===== src/rtl/rocketcpu_param_smoother.sv =====
// One-pole parameter smoother: per sample tick, walks every channel once and moves it toward its snapshotted target.
// Optional feature macro PARAM_SMOOTHER_SNAP_EN adds i_snap (jump straight to target on that pass).
module rocketcpu_param_smoother #(
   parameter int CHANNELS = 4,
   parameter int WIDTH    = 32,
   parameter int SHIFT    = 6
) (
   input  logic                      i_wb_clk,
   input  logic                      i_rst,
   input  logic                      i_sample_tick,
`ifdef PARAM_SMOOTHER_SNAP_EN
   input  logic                      i_snap,
`endif
   input  logic [CHANNELS*WIDTH-1:0] i_target,
   output logic [CHANNELS*WIDTH-1:0] o_param,
   output logic [CHANNELS-1:0]       o_settled,
   output logic                      o_busy,
   output logic                      o_done,
   output logic                      o_overrun
);

   localparam int IDXW = (CHANNELS > 1) ? $clog2(CHANNELS) : 1;
   localparam logic [IDXW-1:0] LAST = IDXW'(CHANNELS - 1);

   typedef enum logic [1:0] {IDLE, UPDATE, DONE} state_t;

   state_t              state, state_next;
   logic [IDXW-1:0]     idx_q;
   logic [WIDTH-1:0]    y_q   [CHANNELS];
   logic [WIDTH-1:0]    tgt_q [CHANNELS];
   logic [CHANNELS-1:0] settled_q;
   logic                overrun_q;
`ifdef PARAM_SMOOTHER_SNAP_EN
   logic                snap_q;
`endif

   logic [WIDTH-1:0]        cur_y, cur_t, y_new;
   logic signed [WIDTH:0]   diff, step;

   always_ff @(posedge i_wb_clk or posedge i_rst) begin
      if (i_rst) state <= IDLE;
      else       state <= state_next;
   end

   always_comb begin
      state_next = state;
      case (state)
         IDLE:    if (i_sample_tick) state_next = UPDATE;
         UPDATE:  if (idx_q == LAST) state_next = DONE;
         DONE:    state_next = IDLE;
         default: state_next = IDLE;
      endcase
   end

   // Difference is taken one bit wider so full-scale swings cannot wrap; the
   // step never overshoots, so the final add fits back into WIDTH bits.
   always_comb begin
      cur_y = y_q[idx_q];
      cur_t = tgt_q[idx_q];
      diff  = $signed({cur_t[WIDTH-1], cur_t}) - $signed({cur_y[WIDTH-1], cur_y});
      step  = diff >>> SHIFT;
      if (step == '0 && diff != '0)
         step = diff[WIDTH] ? '1 : (WIDTH+1)'(1);
`ifdef PARAM_SMOOTHER_SNAP_EN
      y_new = snap_q ? cur_t : cur_y + step[WIDTH-1:0];
`else
      y_new = cur_y + step[WIDTH-1:0];
`endif
   end

   always_ff @(posedge i_wb_clk or posedge i_rst) begin
      if (i_rst) begin
         idx_q     <= '0;
         settled_q <= '0;
         overrun_q <= 1'b0;
`ifdef PARAM_SMOOTHER_SNAP_EN
         snap_q    <= 1'b0;
`endif
         for (int unsigned k = 0; k < CHANNELS; k++) begin
            y_q[k]   <= '0;
            tgt_q[k] <= '0;
         end
      end else begin
         if (i_sample_tick && state != IDLE)
            overrun_q <= 1'b1;
         case (state)
            IDLE: begin
               if (i_sample_tick) begin
                  idx_q <= '0;
`ifdef PARAM_SMOOTHER_SNAP_EN
                  snap_q <= i_snap;
`endif
                  for (int unsigned k = 0; k < CHANNELS; k++)
                     tgt_q[k] <= i_target[k*WIDTH +: WIDTH];
               end
            end
            UPDATE: begin
               y_q[idx_q]       <= y_new;
               settled_q[idx_q] <= (y_new == cur_t);
               idx_q            <= (idx_q == LAST) ? '0 : idx_q + 1'b1;
            end
            default: ;
         endcase
      end
   end

   always_comb begin
      for (int unsigned k = 0; k < CHANNELS; k++)
         o_param[k*WIDTH +: WIDTH] = y_q[k];
   end

   assign o_settled = settled_q;
   assign o_overrun = overrun_q;
   assign o_busy    = (state != IDLE);
   assign o_done    = (state == DONE);

endmodule


===== config.mk =====
export PLATFORM = ihp-sg13g2
export DESIGN_NAME = rocketcpu_param_smoother
export DESIGN_NICKNAME = d
export VERILOG_FILES = /design/src/rtl/rocketcpu_param_smoother.sv
export SDC_FILE = /design/constraint.sdc
export NUM_CORES = 1
export LEC_CHECK = 0
export ABC_AREA = 0
export BUFFER_PORTS_ARGS = -buffer_cell sg13g2_buf_4
export CORE_ASPECT_RATIO = 0.5
export CORE_MARGIN = 20
export CORE_UTILIZATION = 60
export DETAILED_ROUTE_END_ITERATION = 6
export GPL_TIMING_DRIVEN = 0
export PLACE_DENSITY_LB_ADDON = 0.05
export SLEW_MARGIN = 20
export SYNTH_ARGS = -nofsm -noshare
export SYNTH_HDL_FRONTEND = slang
export SYNTH_SLANG_ARGS = --single-unit

===== constraint.sdc =====
create_clock -name i_wb_clk -period 5.4 [get_ports i_wb_clk]
set_input_delay 0.27 -clock i_wb_clk [delete_from_list [all_inputs] [get_ports i_wb_clk]]
set_output_delay 0.27 -clock i_wb_clk [all_outputs]
set_load 0.01 [all_outputs]

===== ihp-sg13g2_excerpts/config.mk =====
# Some lines of ihp-sg13g2/config.mk
# The design's config.mk overrides what is set with ?=.
export DONT_USE_CELLS += \
sg13g2_lgcp_1 \
sg13g2_sighold \
sg13g2_slgcp_1 \
sg13g2_dfrbp_2
export IO_PLACER_V ?= Metal2
export IO_PLACER_H ?= Metal3
export CORE_MARGIN ?= 17.5
export PLACE_DENSITY ?= 0.65
export MIN_ROUTING_LAYER    ?= Metal2
export MAX_ROUTING_LAYER    ?= Metal5

===== ihp-sg13g2_excerpts/tech.lef =====
# Some lines of ihp-sg13g2/lef/sg13g2_tech.lef
LAYER Metal1
  TYPE ROUTING ;
  DIRECTION HORIZONTAL ;
  PITCH 0.42 ;
  WIDTH 0.16 ;
END Metal1
LAYER Metal2
  TYPE ROUTING ;
  DIRECTION VERTICAL ;
  PITCH 0.48 ;
  WIDTH 0.20 ;
END Metal2
LAYER Metal3
  TYPE ROUTING ;
  DIRECTION HORIZONTAL ;
  PITCH 0.42 ;
  WIDTH 0.20 ;
END Metal3
LAYER Metal4
  TYPE ROUTING ;
  DIRECTION VERTICAL ;
  PITCH 0.48 ;
  WIDTH 0.20 ;
END Metal4
LAYER Metal5
  TYPE ROUTING ;
  DIRECTION HORIZONTAL ;
  PITCH 0.42 ;
  WIDTH 0.20 ;
END Metal5
# Some lines of ihp-sg13g2/lef/sg13g2_stdcell.lef
SITE CoreSite
  CLASS CORE ;
  SIZE 0.48 BY 3.78 ;
END CoreSite

===== ihp-sg13g2_excerpts/setRC.tcl =====
# Some lines of ihp-sg13g2/setRC.tcl
# Resistance in kohm and capacitance in pF, per um of wire. Final timing uses extracted values instead.
set_layer_rc -layer Metal2 -resistance 2.53519E-03 -capacitance 1.69121E-04
set_layer_rc -layer Metal3 -resistance 1.54329E-03 -capacitance 1.82832E-04
set_layer_rc -layer Metal4 -resistance 6.31424E-04 -capacitance 1.66454E-04
set_layer_rc -layer Metal5 -resistance 6.84051E-04 -capacitance 8.57431E-05
set_wire_rc -signal -resistance 2.07259E-03 -capacitance 1.73072E-04
set_wire_rc -clock -resistance 2.48603E-03 -capacitance 1.44812E-04

===== ihp-sg13g2_excerpts/cells.lib =====
/* Parts of the Liberty data used for synthesis and timing (excerpt, values as in the source).
   Cells: for some kinds of gate, the type with the most total area after synthesis of the first
   run. It also covers part of the worst setup path after layout of the first run. Some of that
   path's arcs have their delay table, with only the index points near the path's slews and loads.
   Where several tables fit an arc's edges, the slowest sets its delay; tables that set no delay on
   this path are left out. Further tables are examples, with their first few index points only.
   Everything else is left out. */
/* ihp-sg13g2/lib/sg13g2_stdcell_typ_1p20V_25C.lib */
library (sg13g2_stdcell_typ_1p20V_25C) {
  delay_model : table_lookup;
  capacitive_load_unit (1,pf);
  leakage_power_unit : "1pW";
  time_unit : "1ns";
  voltage_unit : "1V";
  input_threshold_pct_fall : 50;
  input_threshold_pct_rise : 50;
  nom_temperature : 25;
  nom_voltage : 1.2;
  output_threshold_pct_fall : 50;
  output_threshold_pct_rise : 50;
  slew_lower_threshold_pct_fall : 20;
  slew_lower_threshold_pct_rise : 20;
  slew_upper_threshold_pct_fall : 80;
  slew_upper_threshold_pct_rise : 80;
  operating_conditions (sg13g2_stdcell_typ_1p20V_25C) {
    process : 1;
    temperature : 25;
    voltage : 1.2;
  }
  power_lut_template (POWER_7x7ds1) {
    variable_1 : input_transition_time;
    variable_2 : total_output_net_capacitance;
  }
  lu_table_template (TIMING_DELAY_7x7ds1) {
    variable_1 : input_net_transition;
    variable_2 : total_output_net_capacitance;
  }
  power_lut_template (passive_POWER_7x1ds1) {
    variable_1 : input_transition_time;
  }
  cell (sg13g2_buf_1) {
    area : 7.2576;
    pin (X) {
      direction : "output";
      function : "A";
      max_capacitance : 0.3;
      timing () {
        related_pin : "A";
        timing_sense : positive_unate;
        timing_type : combinational;
        cell_rise (TIMING_DELAY_7x7ds1) {
          index_1 ("0.0186, 0.0966, 0.174");
          index_2 ("0.0234, 0.039, 0.0648");
          values ( \
            "0.115315, 0.158891, 0.230819", \
            "0.149228, 0.192875, 0.26469", \
            "0.170779, 0.214343, 0.286279" \
          );
        }
      }
    }
    pin (A) {
      direction : "input";
      capacitance : 0.00226339;
    }
  }
  cell (sg13g2_dfrbpq_1) {
    area : 48.9888;
    cell_leakage_power : 510.516;
    pin (Q) {
      direction : "output";
      function : "IQ";
      max_capacitance : 0.3;
      timing () {
        related_pin : "CLK";
        timing_sense : non_unate;
        timing_type : rising_edge;
        cell_rise (TIMING_DELAY_7x7ds1) {
          index_1 ("0.0186, 0.0966, 0.174");
          index_2 ("0.001, 0.0234");
          values ( \
            "0.156312, 0.221556", \
            "0.193883, 0.259702", \
            "0.219552, 0.28525" \
          );
        }
      }
    }
    pin (CLK) {
      direction : "input";
      capacitance : 0.00276968;
      internal_power () {
        rise_power (passive_POWER_7x1ds1) {
          index_1 ("0.0186, 0.0966, 0.174");
          values ( \
            "0.0110468, 0.0106605, 0.0106869" \
          );
        }
      }
    }
    pin (D) {
      direction : "input";
      capacitance : 0.00141962;
    }
    pin (RESET_B) {
      direction : "input";
      capacitance : 0.00508666;
    }
    ff (IQ,IQN) {
      clear : "RESET_B'";
      clocked_on : "CLK";
      next_state : "D";
    }
  }
  cell (sg13g2_mux2_1) {
    area : 18.144;
    cell_leakage_power : 246.339;
    pin (X) {
      direction : "output";
      function : "(!S*A0)+(S*A1)";
      max_capacitance : 0.3;
      internal_power () {
        related_pin : "S";
        rise_power (POWER_7x7ds1) {
          index_1 ("0.0186, 0.0966");
          index_2 ("0.001, 0.0234, 0.039");
          values ( \
            "0.00907677, 0.00945737, 0.00948487", \
            "0.00898543, 0.00934673, 0.00940513" \
          );
        }
      }
    }
    pin (A0) {
      direction : "input";
      capacitance : 0.00278055;
    }
    pin (A1) {
      direction : "input";
      capacitance : 0.00288461;
    }
    pin (S) {
      direction : "input";
      capacitance : 0.00505031;
    }
  }
  cell (sg13g2_mux4_1) {
    area : 38.1024;
    pin (X) {
      direction : "output";
      function : "(A0*(!S0*!S1))+(A1*(S0*!S1))+(A2*(!S0*S1))+(A3*(S0*S1))";
      max_capacitance : 0.3;
      timing () {
        related_pin : "S1";
        timing_sense : positive_unate;
        timing_type : combinational;
        when : "(!A1 * A3 * S0)";
        cell_rise (TIMING_DELAY_7x7ds1) {
          index_1 ("0.0966, 0.174");
          index_2 ("0.001, 0.0234, 0.039");
          values ( \
            "0.103251, 0.183296, 0.228265", \
            "0.123719, 0.20492, 0.25008" \
          );
        }
      }
    }
    pin (A0) {
      direction : "input";
      capacitance : 0.0027824;
    }
    pin (A1) {
      direction : "input";
      capacitance : 0.00275974;
    }
    pin (A2) {
      direction : "input";
      capacitance : 0.00278105;
    }
    pin (A3) {
      direction : "input";
      capacitance : 0.00284281;
    }
    pin (S0) {
      direction : "input";
      capacitance : 0.00824878;
    }
    pin (S1) {
      direction : "input";
      capacitance : 0.00501805;
    }
  }
  cell (sg13g2_nand4_1) {
    area : 10.8864;
    pin (Y) {
      direction : "output";
      function : "!(A*B*C*D)";
      max_capacitance : 0.3;
      timing () {
        related_pin : "A";
        timing_sense : negative_unate;
        timing_type : combinational;
        cell_fall (TIMING_DELAY_7x7ds1) {
          index_1 ("0.174, 0.3294, 0.6408");
          index_2 ("0.001, 0.0234");
          values ( \
            "0.101703, 0.302745", \
            "0.128065, 0.362824", \
            "0.166688, 0.458366" \
          );
        }
      }
    }
    pin (A) {
      direction : "input";
      capacitance : 0.00287103;
    }
    pin (B) {
      direction : "input";
      capacitance : 0.00301034;
    }
    pin (C) {
      direction : "input";
      capacitance : 0.00302907;
    }
    pin (D) {
      direction : "input";
      capacitance : 0.00299934;
    }
  }
  cell (sg13g2_nor4_2) {
    area : 21.7728;
    pin (Y) {
      direction : "output";
      function : "!(A+B+C+D)";
      max_capacitance : 0.6;
      timing () {
        related_pin : "D";
        timing_sense : negative_unate;
        timing_type : combinational;
        cell_rise (TIMING_DELAY_7x7ds1) {
          index_1 ("0.0966, 0.174, 0.3294");
          index_2 ("0.001, 0.0468, 0.078");
          values ( \
            "0.0865372, 0.365531, 0.550956", \
            "0.10441, 0.392836, 0.578081", \
            "0.129409, 0.45039, 0.636735" \
          );
        }
      }
    }
    pin (A) {
      direction : "input";
      capacitance : 0.00575888;
    }
    pin (B) {
      direction : "input";
      capacitance : 0.00571716;
    }
    pin (C) {
      direction : "input";
      capacitance : 0.00567206;
    }
    pin (D) {
      direction : "input";
      capacitance : 0.00553397;
    }
  }
  cell (sg13g2_o21ai_1) {
    area : 9.072;
    cell_leakage_power : 126.64;
    pin (Y) {
      direction : "output";
      function : "!((A1+A2)*B1)";
      max_capacitance : 0.3;
      timing () {
        related_pin : "B1";
        timing_sense : negative_unate;
        timing_type : combinational;
        when : "(!A1 * A2)";
        cell_fall (TIMING_DELAY_7x7ds1) {
          index_1 ("0.0186, 0.0966, 0.174, 0.3294");
          index_2 ("0.001, 0.0234");
          values ( \
            "0.0305325, 0.125421", \
            "0.0513187, 0.164905", \
            "0.0623565, 0.198658", \
            "0.0764785, 0.250706" \
          );
        }
      }
    }
    pin (A1) {
      direction : "input";
      capacitance : 0.00337155;
    }
    pin (A2) {
      direction : "input";
      capacitance : 0.0033406;
    }
    pin (B1) {
      direction : "input";
      capacitance : 0.00320963;
    }
  }
}

# Word-level counts from Yosys, hierarchy flattened

Cells that the tools add are included.

$add $sub $neg: 3
Eq/ne operators: 6
Mux-type cells: 20
Bitwise operators: 1
Reduce and logical (&&, ||, !) cells: 12
$lt $le $gt $ge: 4

Operators with widths:

| cell                  | number |
|---|---|
| $mux W32              | 7 |
| $bmux W32 S2          | 2 |
| $bwmux W128           | 1 |
| $demux W32 S2         | 1 |
| $logic_not A33 Y1     | 1 |
| $reduce_bool A33 Y1   | 1 |
| $sub A32 B32 Y33      | 1 |
| $add A32 B32 Y32      | 1 |
| $eq A32 B32 Y1        | 1 |
| $mux W2               | 4 |
| $pmux W2 S2           | 2 |
| $reduce_and A2 Y1     | 3 |
| $bwmux W4             | 1 |
| $eq A2 B2 Y1 const B  | 2 |
| $logic_and A1 B1 Y1   | 4 |
| $ne A2 B2 Y1 const B  | 2 |
| $reduce_bool A2 Y1    | 2 |
| $ge A3 B3 Y1 const B  | 1 |
| $lt A2 B3 Y1 const B  | 1 |
| $lt A3 B1 Y1 const B  | 1 |
| $not A2 Y3            | 1 |
| $add A2 B1 Y2 const B | 1 |
| $demux W1 S2          | 1 |
| $eq A2 B1 Y1 const B  | 1 |
| 3 further kinds       | 3 |

Bits in registers: 265
Word-level logic and storage cells: 58

# Depth between registers and ports, before layout

Gate-level depths: netlist of the first run.

Depth in word-level cells: 11
Depth in mapped cells: 34

# Worst setup path after synthesis of the first run

No wires, ideal clock.

Kind: register to register
From: register idx_q[1]
To: register settled_q[0] (netlist: o_settled[0])
Required time: 5.282 ns
Slack: 1.428 ns
Path buffers: 10
Data arrival time: 3.853 ns
Stages on the path, launching flop included: 32
Setup time: 0.118 ns
Cell sequence: dfrbpq_1 -> buf_16 -> buf_16 -> mux4_1 -> buf_2 -> xor2_1 -> nor4_2 -> a221oi_1 -> buf_2 -> or4_1 -> buf_2 -> a221oi_1 -> buf_2 -> xnor2_1 -> buf_4 -> a221oi_1 -> buf_2 -> nand2_1 -> nor4_1 -> a21oi_2 -> buf_2 -> o21ai_1 -> buf_2 -> a21oi_1 -> o21ai_1 -> nand3_1 -> nor4_2 -> nand4_1 -> nor4_2 -> nand4_1 -> nor4_2 -> mux2_1

Longest elaborated chain between the ends: 11

RTL lines:

| item                                                            | RTL line | RTL |
|---|---|---|
| start, declared                                                 | 28       | `logic [IDXW-1:0] idx_q;` |
| start signal, assigned                                          | 100      | `idx_q <= (idx_q == LAST) ? '0 : idx_q + 1'b1;` |
| $not A2 Y3 (implied by the code)                                | 58, 59   |  |
| $bmux W32 S2, on equally long branches                          | 59, 58   |  |
| $mux W32, on equally long branches (2 in series)                | 59, 58   |  |
| $sub A32 B32 Y33                                                | 60       | `diff = $signed({cur_t[WIDTH-1], cur_t}) - $signed({cur_y[WIDTH-1], cur_y});` |
| $logic_not A33 Y1 / $reduce_bool A33 Y1 (equally long branches) | 62       | `if (step == '0 && diff != '0)` |
| $logic_and A1 B1 Y1                                             | 62       |  |
| $mux W32                                                        | 62       |  |
| $add A32 B32 Y32                                                | 67       | `y_new = cur_y + step[WIDTH-1:0];` |
| $eq A32 B32 Y1                                                  | 99       | `settled_q[idx_q] <= (y_new == cur_t);` |
| $bwmux W4 *                                                     | 99       |  |
| end signal, assigned by index                                   | 99       |  |
| end, declared                                                   | 31       | `logic [CHANNELS-1:0] settled_q;` |

Mark *: on every way between the ends. The rest lies on a longest branch, timed or not. The select of a mux whose other input is x is not followed.
A chain may end at the register's enable or synchronous reset.

# Worst setup path in the final report of the first run

From: register idx_q[1]
To: register settled_q[3] (netlist: o_settled[3])

The elaborated chain is that of the path after synthesis.

# The excerpt's cells in the synthesized netlist of the first run

Instances and area:

| library cell     | number | area of all instances (µm²) |
|---|---|---|
| dfrbpq_1         | 265    | 12982.0 |
| mux2_1           | 165    | 2993.8 |
| mux4_1           | 64     | 2438.6 |
| o21ai_1          | 195    | 1769.0 |
| buf_1            | 123    | 892.7 |
| nand4_1          | 29     | 315.7 |
| nor4_2           | 8      | 174.2 |
| other types (32) | 1210   | 12340.6 |
| total            | 2059   | 33906.5 |

# Slew, load and delay along the final worst setup path of the first run

With extracted wires. A load is pins plus wire; the timer also models wire resistance, so a delay can differ from the table's value at that load.

Kind: register to register
Clock arrival at the launching flip-flop: 0.2632 ns

Arc by arc:

| library cell   | arc      | transitions  | wire delay to the input (ns) | input transition (ns) | fanout | load capacitance (pF) | cell delay (ns) | arrival at the output (ns) |
|---|---|---|---|---|---|---|---|---|
| dfrbpq_1       | CLK to Q | rise to rise | 0.0000                       | 0.0248                | 1      | 0.0197                | 0.2138          | 0.4770 |
| buf_16         | A to X   | rise to rise | 0.0002                       | 0.0875                | 7      | 0.1108                | 0.1106          | 0.5878 |
| buf_16         | A to X   | rise to rise | 0.0007                       | 0.0423                | 3      | 0.0461                | 0.0761          | 0.6646 |
| buf_16         | A to X   | rise to rise | 0.0010                       | 0.0259                | 3      | 0.0473                | 0.0682          | 0.7337 |
| buf_4          | A to X   | rise to rise | 0.0007                       | 0.0254                | 8      | 0.1131                | 0.1617          | 0.8962 |
| mux4_1         | S1 to X  | rise to rise | 0.0054                       | 0.1244                | 1      | 0.0156                | 0.1628          | 1.0643 |
| buf_4          | A to X   | rise to rise | 0.0004                       | 0.0831                | 3      | 0.0255                | 0.1253          | 1.1900 |
| buf_1          | A to X   | rise to rise | 0.0005                       | 0.0430                | 8      | 0.0544                | 0.2116          | 1.4022 |
| nand2b_1       | A_N to Y | rise to rise | 0.0017                       | 0.2260                | 1      | 0.0038                | 0.1249          | 1.5288 |
| o21ai_1        | A1 to Y  | rise to fall | 0.0000                       | 0.0353                | 1      | 0.0025                | 0.0587          | 1.5874 |
| buf_1          | A to X   | fall to fall | 0.0000                       | 0.0366                | 5      | 0.0241                | 0.1172          | 1.7047 |
| a221oi_1       | A1 to Y  | fall to rise | 0.0004                       | 0.0810                | 1      | 0.0047                | 0.1632          | 1.8683 |
| (+12 left out) | -        | -            | -                            | -                     | -      | -                     | -               | - |
| or4_1          | C to X   | fall to fall | 0.0002                       | 0.0714                | 2      | 0.0182                | 0.2500          | 3.6644 |
| mux2_1         | S to X   | fall to fall | 0.0004                       | 0.0936                | 1      | 0.0066                | 0.1541          | 3.8188 |
| nor3_1         | A to Y   | fall to rise | 0.0001                       | 0.0479                | 1      | 0.0048                | 0.1201          | 3.9390 |
| o21ai_1        | B1 to Y  | rise to fall | 0.0000                       | 0.0993                | 1      | 0.0041                | 0.0674          | 4.0064 |
| or4_1          | C to X   | fall to fall | 0.0000                       | 0.0490                | 1      | 0.0062                | 0.1962          | 4.2027 |
| nor4_1         | C to Y   | fall to rise | 0.0001                       | 0.0505                | 1      | 0.0097                | 0.2116          | 4.4144 |
| nand4_1        | A to Y   | rise to fall | 0.0001                       | 0.2166                | 1      | 0.0131                | 0.2225          | 4.6371 |
| nor4_2         | D to Y   | fall to rise | 0.0003                       | 0.1956                | 1      | 0.0092                | 0.1606          | 4.7980 |
| nand4_1        | B to Y   | rise to fall | 0.0002                       | 0.1548                | 1      | 0.0073                | 0.1650          | 4.9631 |
| nor4_2         | D to Y   | fall to rise | 0.0001                       | 0.1248                | 1      | 0.0102                | 0.1498          | 5.1130 |
| buf_8          | A to X   | rise to rise | 0.0001                       | 0.1523                | 4      | 0.0344                | 0.1245          | 5.2376 |
| mux2_1         | A1 to X  | rise to rise | 0.0017                       | 0.0356                | 1      | 0.0068                | 0.1002          | 5.3394 |

Data arrival time: 5.3395 ns
Required time: 5.5425 ns
Slack: 0.2030 ns

==> results.ini, run 1 <==
[die]
initial_core_util = 0.621
die_area_sq_mm = 0.0783
ios = 266
fp.dieW_um = 376
n_tap_cell = 0
rows = 43
die_y_um = 208
core-area_sq_mm = 0.0546

[route]
wl_metal4_um = 5890
remaining_drc_errors = 0
metal2Wirelength_um = 47800
first_pass_iters = 5
wl_per_cell_um = 39.4
postRouteAntennaNets = 0
wl_metal3_um = 46700
routed-via-count = 18081
wl_um = 101000
via_per_inst = 7.08
drt_iter0_drc = 1342

[placement]
port_buffers = 265
gp_congestion = 0.551
dp_hpwl_um = 79200
place_inst = 2446

[cells_and_area]
stdcell_count = 2553
syn_to_final_growth_pct = 23.0
antenna_cells = 0
drive_above_1_share = 0.204
nets = 2678

[worst_setup_path]
required_ps = 5540
cpPeakStageDelay_ps = 250
r2r_end = o_settled[3]
worstPathArrival_ps = 5340
critPathMaxFanout = 8
crit_slowest_cell = or4_1
reg2reg_depth = 35
r2r_slack_ps = 200
cp-end-kind = register
critPathLaunchType = register
crit_type = reg -> reg
r2r-start = idx_q[1]

[timing]
setup-violations-final = 0
hold_viol_final = 0
drv_fanout = 0
min_period_ps = 5200
skew_ps = 5.88
fmax_mhz = 192
drv_slew = 0
max-slew-margin-rel = 0.843
worst_pin_slew_ps = 395
min_period_over_period = 0.962

[grt]
antenna_found_initial = 0
grt_pass1_vias = 17518
gr-total-overflow = 0
grt.total_usage = 0.161
grt_pass1_wl_um = 142000
grt_max_degree = 9

[clocking]
cts_hold_repair.buffers = 0
path_clk_slew_ps = 30
cts_sinks = 265
clock_tree.buffer_depth = 3
numCtsBuffers = 43
clockRootBuffer = buf_16
tritoncts = done
clk-insertion-delay-late_ps = 270
htree_num_levels = 3

[yosys]
syn_area_sq_mm = 0.0339
post-synth-top-count-cell = dfrbpq_1
synth_commonest_cells = 265 x dfrbpq_1, 206 x nand2_1, 195 x o21ai_1
synth_seq_cells = 265
synth.largest_area_cell = dfrbpq_1
synthCells = 2059
synth_top_cell_area_share = 0.383
yosysWarnings = 1
synth_seq_area_share = 0.383
synth_flop_cell = dfrbpq_1
syn_avg_cell_area_sq_um = 16.5
ys_types = 39
synthesis.nets = 2190
ys_top_cells_by_area = dfrbpq_1 38%, mux2_1 8.8%, mux4_1 7.2%

[min_path]
whs_endpoint = tgt_q[96]
hold_depth = 2
hp-start = i_target[0]
hold_class = in -> reg

[outcome]
status = finished clean

[job]
cap_violations = 0

## cells in the final DEF, fill, tap and decap left out, types with 35 or more instances in the layout
| cell type | n |
|---|---|
| inv_1 | 55 |
| nand3_1 | 55 |
| nand2b_1 | 53 |
| a21oi_1 | 75 |
| nor3_1 | 55 |
| o21ai_1 | 195 |
| buf_1 | 267 |
| a21o_1 | 40 |
| nand2_1 | 206 |
| xnor2_1 | 79 |
| buf_16 | 58 |
| and2_1 | 47 |
| dfrbpq_1 | 265 |
| a221oi_1 | 51 |
| buf_2 | 87 |
| nor2_1 | 104 |
| mux4_1 | 64 |
| buf_4 | 313 |
| mux2_1 | 165 |
| xor2_1 | 35 |
| nor2b_1 | 52 |
## how the worst max path moves through the flow
stage                        start            to  slack (ps)
after floorplan              i_rst      idx_q[0]         450
after global placement       i_rst   o_param[69]       -1190
after detailed placement  idx_q[0]  o_settled[1]       -1140
after CTS                 idx_q[1]  o_settled[3]         0.6
after global routing      idx_q[0]  o_settled[3]         -40
final                     idx_q[1]  o_settled[3]         200
## what timing repair did
action / CTS / global route
hold endpoints to repair: 0 / 0
pin swaps: 7 / 28
setup buffers: 14 / 43
setup endpoints to repair: 67 / 28
resized for setup: 31 / 27
## state kept, by name, indices dropped and copies added, names as in the netlist
| signal | flops |
|---|---|
| o_param | 128 |
| tgt_q | 128 |
| o_settled | 4 |
| idx_q | 2 |
| state | 2 |
| o_overrun | 1 |
## worst max-delay path, delay by kind of cell (launching register included)
kind / cells / cell delay [ps]
and+or+nand+nor: 13 / 2130
buffers and inverters: 14 / 1760
AOI/OAI and AO/OA: 5 / 530
muxes: 3 / 410
DFF: 1 / 210
## per-layer routing
layer | GRT usage | vias to the layer above | part of all wire
Metal2 | 0.385 | 8763 | 0.48
Metal3 | 0.267 | 830 | 0.46
Metal1 | - | 8467 | -
Metal4 | 0.00655 | 21 | 0.059
Metal5 | 0 | - | 0.0014
## layout make-up
cell class / instances / area [sq um]
multi-input combinational: 1487 / 18000
buffer: 252 / 2680
inverter: 54 / 294
clock inverter: 1 / 5.44
clock buffer: 50 / 2270
timing repair buffer: 444 / 5450
fill: 2195 / 12900
sequential: 265 / 13000
## cell families after synthesis
family	synth area share
AND/OR/NAND/NOR	0.200
AO/OA/AOI/OAI	0.121
buffers and inverters	0.0869
flip-flops	0.383
multiplexers	0.160
XOR/XNOR	0.0488
## per-stage QoR
step	setup TNS (ps)	instance area, sq um	hold WS (ps)	worst slack [ps]	util
2_1_floorplan	0	33900	291	447	-
3_5_place_dp	-22520	38600	288	-1140	0.708
6_report	0	41700	195	203	0.764
4_1_cts	0	41200	163	0.631	0.754
3_3_place_gp	-289350	37800	279	-1190	0.691
5_1_grt	-142	41700	157	-43.9	0.764
Power of run 1 is not shown: default switching activity piles up to over one toggle a cycle in this logic, so the estimate is an artifact.
==> run 2, diff against run 1 <==
--- a/config.mk
+++ b/config.mk
@@ -11,8 +11,8 @@
 export CORE_MARGIN = 20
 export CORE_UTILIZATION = 60
 export DETAILED_ROUTE_END_ITERATION = 6
-export GPL_TIMING_DRIVEN = 0
 export PLACE_DENSITY_LB_ADDON = 0.05
+export RECOVER_POWER = 25
 export SLEW_MARGIN = 20
 export SYNTH_ARGS = -nofsm -noshare
 export SYNTH_HDL_FRONTEND = slang
==> results.ini, run 2 (same netlist as run 1, synthesis figures left out) <==
[outcome]
status = finished clean  ; unchanged

[route]
wl_um = 88500  ; was 101000 um
routed-via-count = 16872  ; was 18081
remaining_drc_errors = 0  ; unchanged
drt_iter0_drc = 1104  ; was 1342
wl_per_cell_um = 37.0  ; was 39.4 um
via_per_inst = 7.06  ; was 7.08
first_pass_iters = 5  ; unchanged
postRouteAntennaNets = 0  ; unchanged

[timing]
tns_ps = 0  ; unchanged
drv_slew = 0  ; unchanged
setup-violations-final = 0  ; unchanged
worst_pin_slew_ps = 453  ; was 395 ps
hold_viol_final = 0  ; unchanged
skew_ps = 9.58  ; was 5.88 ps
max-slew-margin-rel = 0.819  ; was 0.843
min_period_over_period = 0.970  ; was 0.962
min_period_ps = 5240  ; was 5200 ps
drv_fanout = 0  ; unchanged
fmax_mhz = 191  ; was 192 MHz

[clocking]
cts_hold_repair.buffers = 0  ; unchanged
clockRootBuffer = buf_16  ; unchanged
clock_tree.buffer_depth = 3  ; unchanged
path_clk_slew_ps = 20  ; was 30 ps
tritoncts = done  ; unchanged
cts_sinks = 265  ; unchanged
clk-insertion-delay-late_ps = 270  ; about the same
htree_num_levels = 3  ; unchanged
numCtsBuffers = 43  ; unchanged

[placement]
port_buffers = 265  ; unchanged
gp_congestion = 0.580  ; was 0.551
dp_hpwl_um = 71900  ; was 79200 um
place_area_sq_mm = 0.0366  ; was 0.0386 sq mm

[worst_setup_path]
required_ps = 5540  ; about the same
critPathLaunchType = register  ; unchanged
worstPathArrival_ps = 5380  ; was 5340 ps
cpPeakStageDelay_ps = 360  ; was 250 ps
cp-end-kind = register  ; unchanged
crit_top_cell = buf_1
crit_type = reg -> reg  ; unchanged
critPathMaxFanout = 8  ; unchanged
crit_slowest_cell = a221oi_1  ; was or4_1

[cells_and_area]
final_cell_mix = 287 x buf_1, 265 x dfrbpq_1, 206 x nand2_1  ; was 313 x buf_4, 267 x buf_1, 265 x dfrbpq_1
layout_commonest_cell = buf_1  ; was buf_4
antenna_cells = 0  ; unchanged
syn_to_final_growth_pct = 15.5  ; was 23.0%
nets = 2515  ; was 2678
drive_above_1_share = 0.126  ; was 0.204
final_area_sq_mm = 0.0392  ; was 0.0417 sq mm

[job]
cap_violations = 0  ; unchanged

[min_path]
hold_class = in -> reg  ; unchanged

[grt]
grt.total_usage = 0.140  ; was 0.161
antenna_found_initial = 0  ; unchanged
grt_pass1_vias = 16492  ; was 17518
gr-total-overflow = 0  ; unchanged
grt_max_degree = 9  ; unchanged
grt_pass1_wl_um = 126000  ; was 142000 um

[die]
die_area_sq_mm = 0.0783  ; unchanged
ios = 266  ; unchanged
die_y_um = 208  ; unchanged
core-area_sq_mm = 0.0546  ; unchanged
fp.dieW_um = 376  ; unchanged
initial_core_util = 0.621  ; unchanged
n_tap_cell = 0  ; unchanged
rows = 43  ; unchanged

run 2: cell types whose count changed in the layout (fill, tap and decap cells not counted), sizes merged:
| cell | previous run | this run |
|---|---|---|
| buf | 746 | 549 |
| dlygate4sd2 | 0 | 34 |
run 2: what timing repair did:
| action | in CTS | in global routing |
|---|---|---|
| resized for setup | 0 | 5 |
| setup buffers | 0 | 79 |
| setup endpoints to repair | 0 | 28 |
run 2: area by class of cell:
class	instances	area (sq um)
Clock buffer	50	2270
Inverter	54	294
Sequential cell	265	13000
Timing Repair Buffer	533	5610
Multi-Input combinational cell	1487	18000
Fill cell	2421	15500
Clock inverter	1	5.44
run 2: stage by stage:
step | hold WS [ps] | util | instances | setup slack, ps
floorplan | 291 | - | 2059 | 447
global placement | 283 | 0.669 | 2260 | 164
detailed placement | 284 | 0.669 | 2260 | 70.1
CTS | 159 | 0.711 | 2311 | 48.7
global route | 146 | 0.717 | 2390 | -101
finish | 196 | 0.717 | 2390 | 163
run 2: worst max-delay path: cells and delay by family (launching register included):
| family | cells | cell delay (ps) |
|---|---|---|
| and+or+nand+nor | 12 | 1940 |
| buffers and inverters | 7 | 1150 |
| AOI/OAI and AO/OA | 5 | 1120 |
| muxes | 2 | 430 |
| DFF | 1 | 270 |
| xor gates and xnor gates | 1 | 200 |
run 2: metal layers:
layer	up-vias	GRT usage	wire (um)	part of all wire
Metal1	8139	-	-	-
Metal5	-	0	348	0.0039
Metal2	8036	0.314	41000	0.46
Metal3	669	0.251	43100	0.49
Metal4	28	0.00350	4140	0.047
run 2: path summary, 6_finish.rpt:
| path | end | slack, ps | from | cells past startpoint |
|---|---|---|---|---|
| hold reg to reg | o_overrun | 280 | o_overrun | 1 |
| min in group asynchronous | tgt_q[117] | 430 | i_rst | 2 |
| hold / removal | tgt_q[117] | 200 | i_target[21] | 2 |
| max in group asynchronous | o_param[54] | 3390 | i_rst | 8 |
| setup reg to reg | o_settled[2] | 160 | idx_q[1] | 27 |
| setup / recovery | o_settled[2] | 160 | idx_q[1] | 27 |
Power of run 2 is left out for the same reason.
==> run 3, diff against run 2 <==
==> constraint.sdc (replaced) <==
create_clock -name i_wb_clk -period 5.36 [get_ports i_wb_clk]
set_input_delay 0.268 -clock i_wb_clk [delete_from_list [all_inputs] [get_ports i_wb_clk]]
set_output_delay 0.268 -clock i_wb_clk [all_outputs]
set_load 0.01 [all_outputs]
==> results.ini, run 3 (same netlist as run 1, synthesis figures left out) <==
[route]
metal2Wirelength_um = 42000  ; was 41000 um
wl_um = 88700  ; was 88500 um
wl_metal3_um = 43000  ; was 43100 um
wl_per_cell_um = 37.1  ; was 37.0 um
remaining_drc_errors = 0  ; unchanged
first_pass_iters = 5  ; unchanged
drt_iter0_drc = 1148  ; was 1104
via_per_inst = 7.04  ; was 7.06
routed-via-count = 16811  ; was 16872
wl_metal4_um = 3450  ; was 4140 um
postRouteAntennaNets = 0  ; unchanged

[grt]
antenna_found_initial = 0  ; unchanged
grt_pass1_vias = 16377  ; was 16492
gr-total-overflow = 0  ; unchanged
grt_pass1_wl_um = 126000  ; about the same
grt_max_degree = 9  ; unchanged
grt.total_usage = 0.140  ; about the same

[cells_and_area]
nFillCells = 2412  ; was 2421
final_cell_mix = 280 x buf_1, 264 x dfrbpq_1, 206 x nand2_1  ; was 287 x buf_1, 265 x dfrbpq_1, 206 x nand2_1
regArea_sq_mm = 0.0130  ; about the same
drive_above_1_share = 0.130  ; was 0.126
syn_to_final_growth_pct = 15.6  ; was 15.5%
layout_commonest_cell = buf_1  ; unchanged
stdcell_count = 2389  ; was 2390
multi_input_area_sq_mm = 0.0180  ; about the same
antenna_cells = 0  ; unchanged
nets = 2514  ; was 2515

[die]
ios = 266  ; unchanged
die_area_sq_mm = 0.0783  ; unchanged
initial_core_util = 0.621  ; unchanged
rows = 43  ; unchanged
core-area_sq_mm = 0.0546  ; unchanged
fp.dieW_um = 376  ; unchanged
n_tap_cell = 0  ; unchanged
die_y_um = 208  ; unchanged

[worst_setup_path]
reg2reg_depth = 26  ; was 27
cp-end-kind = register  ; unchanged
required_ps = 5500  ; was 5540 ps
cpPeakStageDelay_ps = 340  ; was 360 ps
crit_type = reg -> reg  ; unchanged
critPathMaxFanout = 8  ; unchanged
critPathLaunchType = register  ; unchanged
crit_slowest_cell = mux4_1  ; was a221oi_1
worstPathArrival_ps = 5240  ; was 5380 ps

[clocking]
clock_tree.buffer_depth = 3  ; unchanged
clk-insertion-delay-late_ps = 260  ; was 270 ps
path_clk_slew_ps = 20  ; about the same
clockRootBuffer = buf_16  ; unchanged
tritoncts = done  ; unchanged
htree_num_levels = 3  ; unchanged
numCtsBuffers = 43  ; unchanged
cts_sinks = 265  ; unchanged

[timing]
fmax_mhz = 196  ; was 191 MHz
min_period_over_period = 0.952  ; was 0.970
skew_ps = 8.00  ; was 9.58 ps
tns_ps = 0  ; unchanged
worst_pin_slew_ps = 496  ; was 453 ps
drv_fanout = 0  ; unchanged
max-slew-margin-rel = 0.802  ; was 0.819
setup-violations-final = 0  ; unchanged
min_period_ps = 5100  ; was 5240 ps
hold_viol_final = 0  ; unchanged
drv_slew = 0  ; unchanged

[outcome]
status = finished clean  ; unchanged

[placement]
place_inst = 2258  ; was 2260
port_buffers = 265  ; unchanged
gp_congestion = 0.563  ; was 0.580
dp_hpwl_um = 71800  ; was 71900 um

[min_path]
hold_class = in -> reg  ; unchanged
hold_depth = 2  ; unchanged

[job]
cap_violations = 0  ; unchanged

run 3: changes by cell type in the layout (fill, tap and decap cells not counted), sizes merged:
cell	delta
dlygate4sd2	-5
buf	+4
run 3: critical path: cells and delay by family, from the launching register on:
family | cells | cell delay (ps)
and+or+nand+nor | 9 | 1760
buffers and inverters | 5 | 750
xor gates and xnor gates | 2 | 350
AOI/OAI and AO/OA | 8 | 1340
muxes | 2 | 440
DFF | 1 | 310
run 3: routing by layer:
layer	global-route usage	part of all wire	up-vias
Metal5	0	0.0025	-
Metal4	0.000333	0.039	8
Metal3	0.249	0.49	598
Metal2	0.320	0.47	8093
Metal1	-	-	8112
run 3: area by class of cell:
type | instances | area share
multi-input combinational | 1487 | 0.459
clock inverter | 1 | 0.000139
sequential | 265 | 0.331
timing repair buffer | 532 | 0.145
clock buffer | 50 | 0.0578
inverter | 54 | 0.00750
run 3: path summary, 6_finish.rpt:
path	endpoint	startpoint	slack, ps
max	o_settled[0]	idx_q[0]	260
min	tgt_q[67]	i_target[35]	190
max reg2reg	o_settled[0]	idx_q[0]	260
min reg2reg	o_overrun	o_overrun	290
max in group asynchronous	o_param[111]	i_rst	3490
min in group asynchronous	tgt_q[20]	i_rst	570
run 3: per-stage QoR:
step           hold slack (ps)   util  worst slack (ps)  cell area, sq um
4_1_cts                    159  0.711              65.8             38800
3_3_place_gp               283  0.669               219             36500
2_1_floorplan              291      -               409             33900
6_report                   194  0.718               259             39200
5_1_grt                    149  0.718             -61.8             39200
3_5_place_dp               286  0.669               116             36500
run 3: timing repair:
item,in CTS,in global routing
hold buffers,0,0
setup buffers,0,80
gates resized for setup,0,7
endpoints found under the setup margin,0,28
Power of run 3 is left out for the same reason.
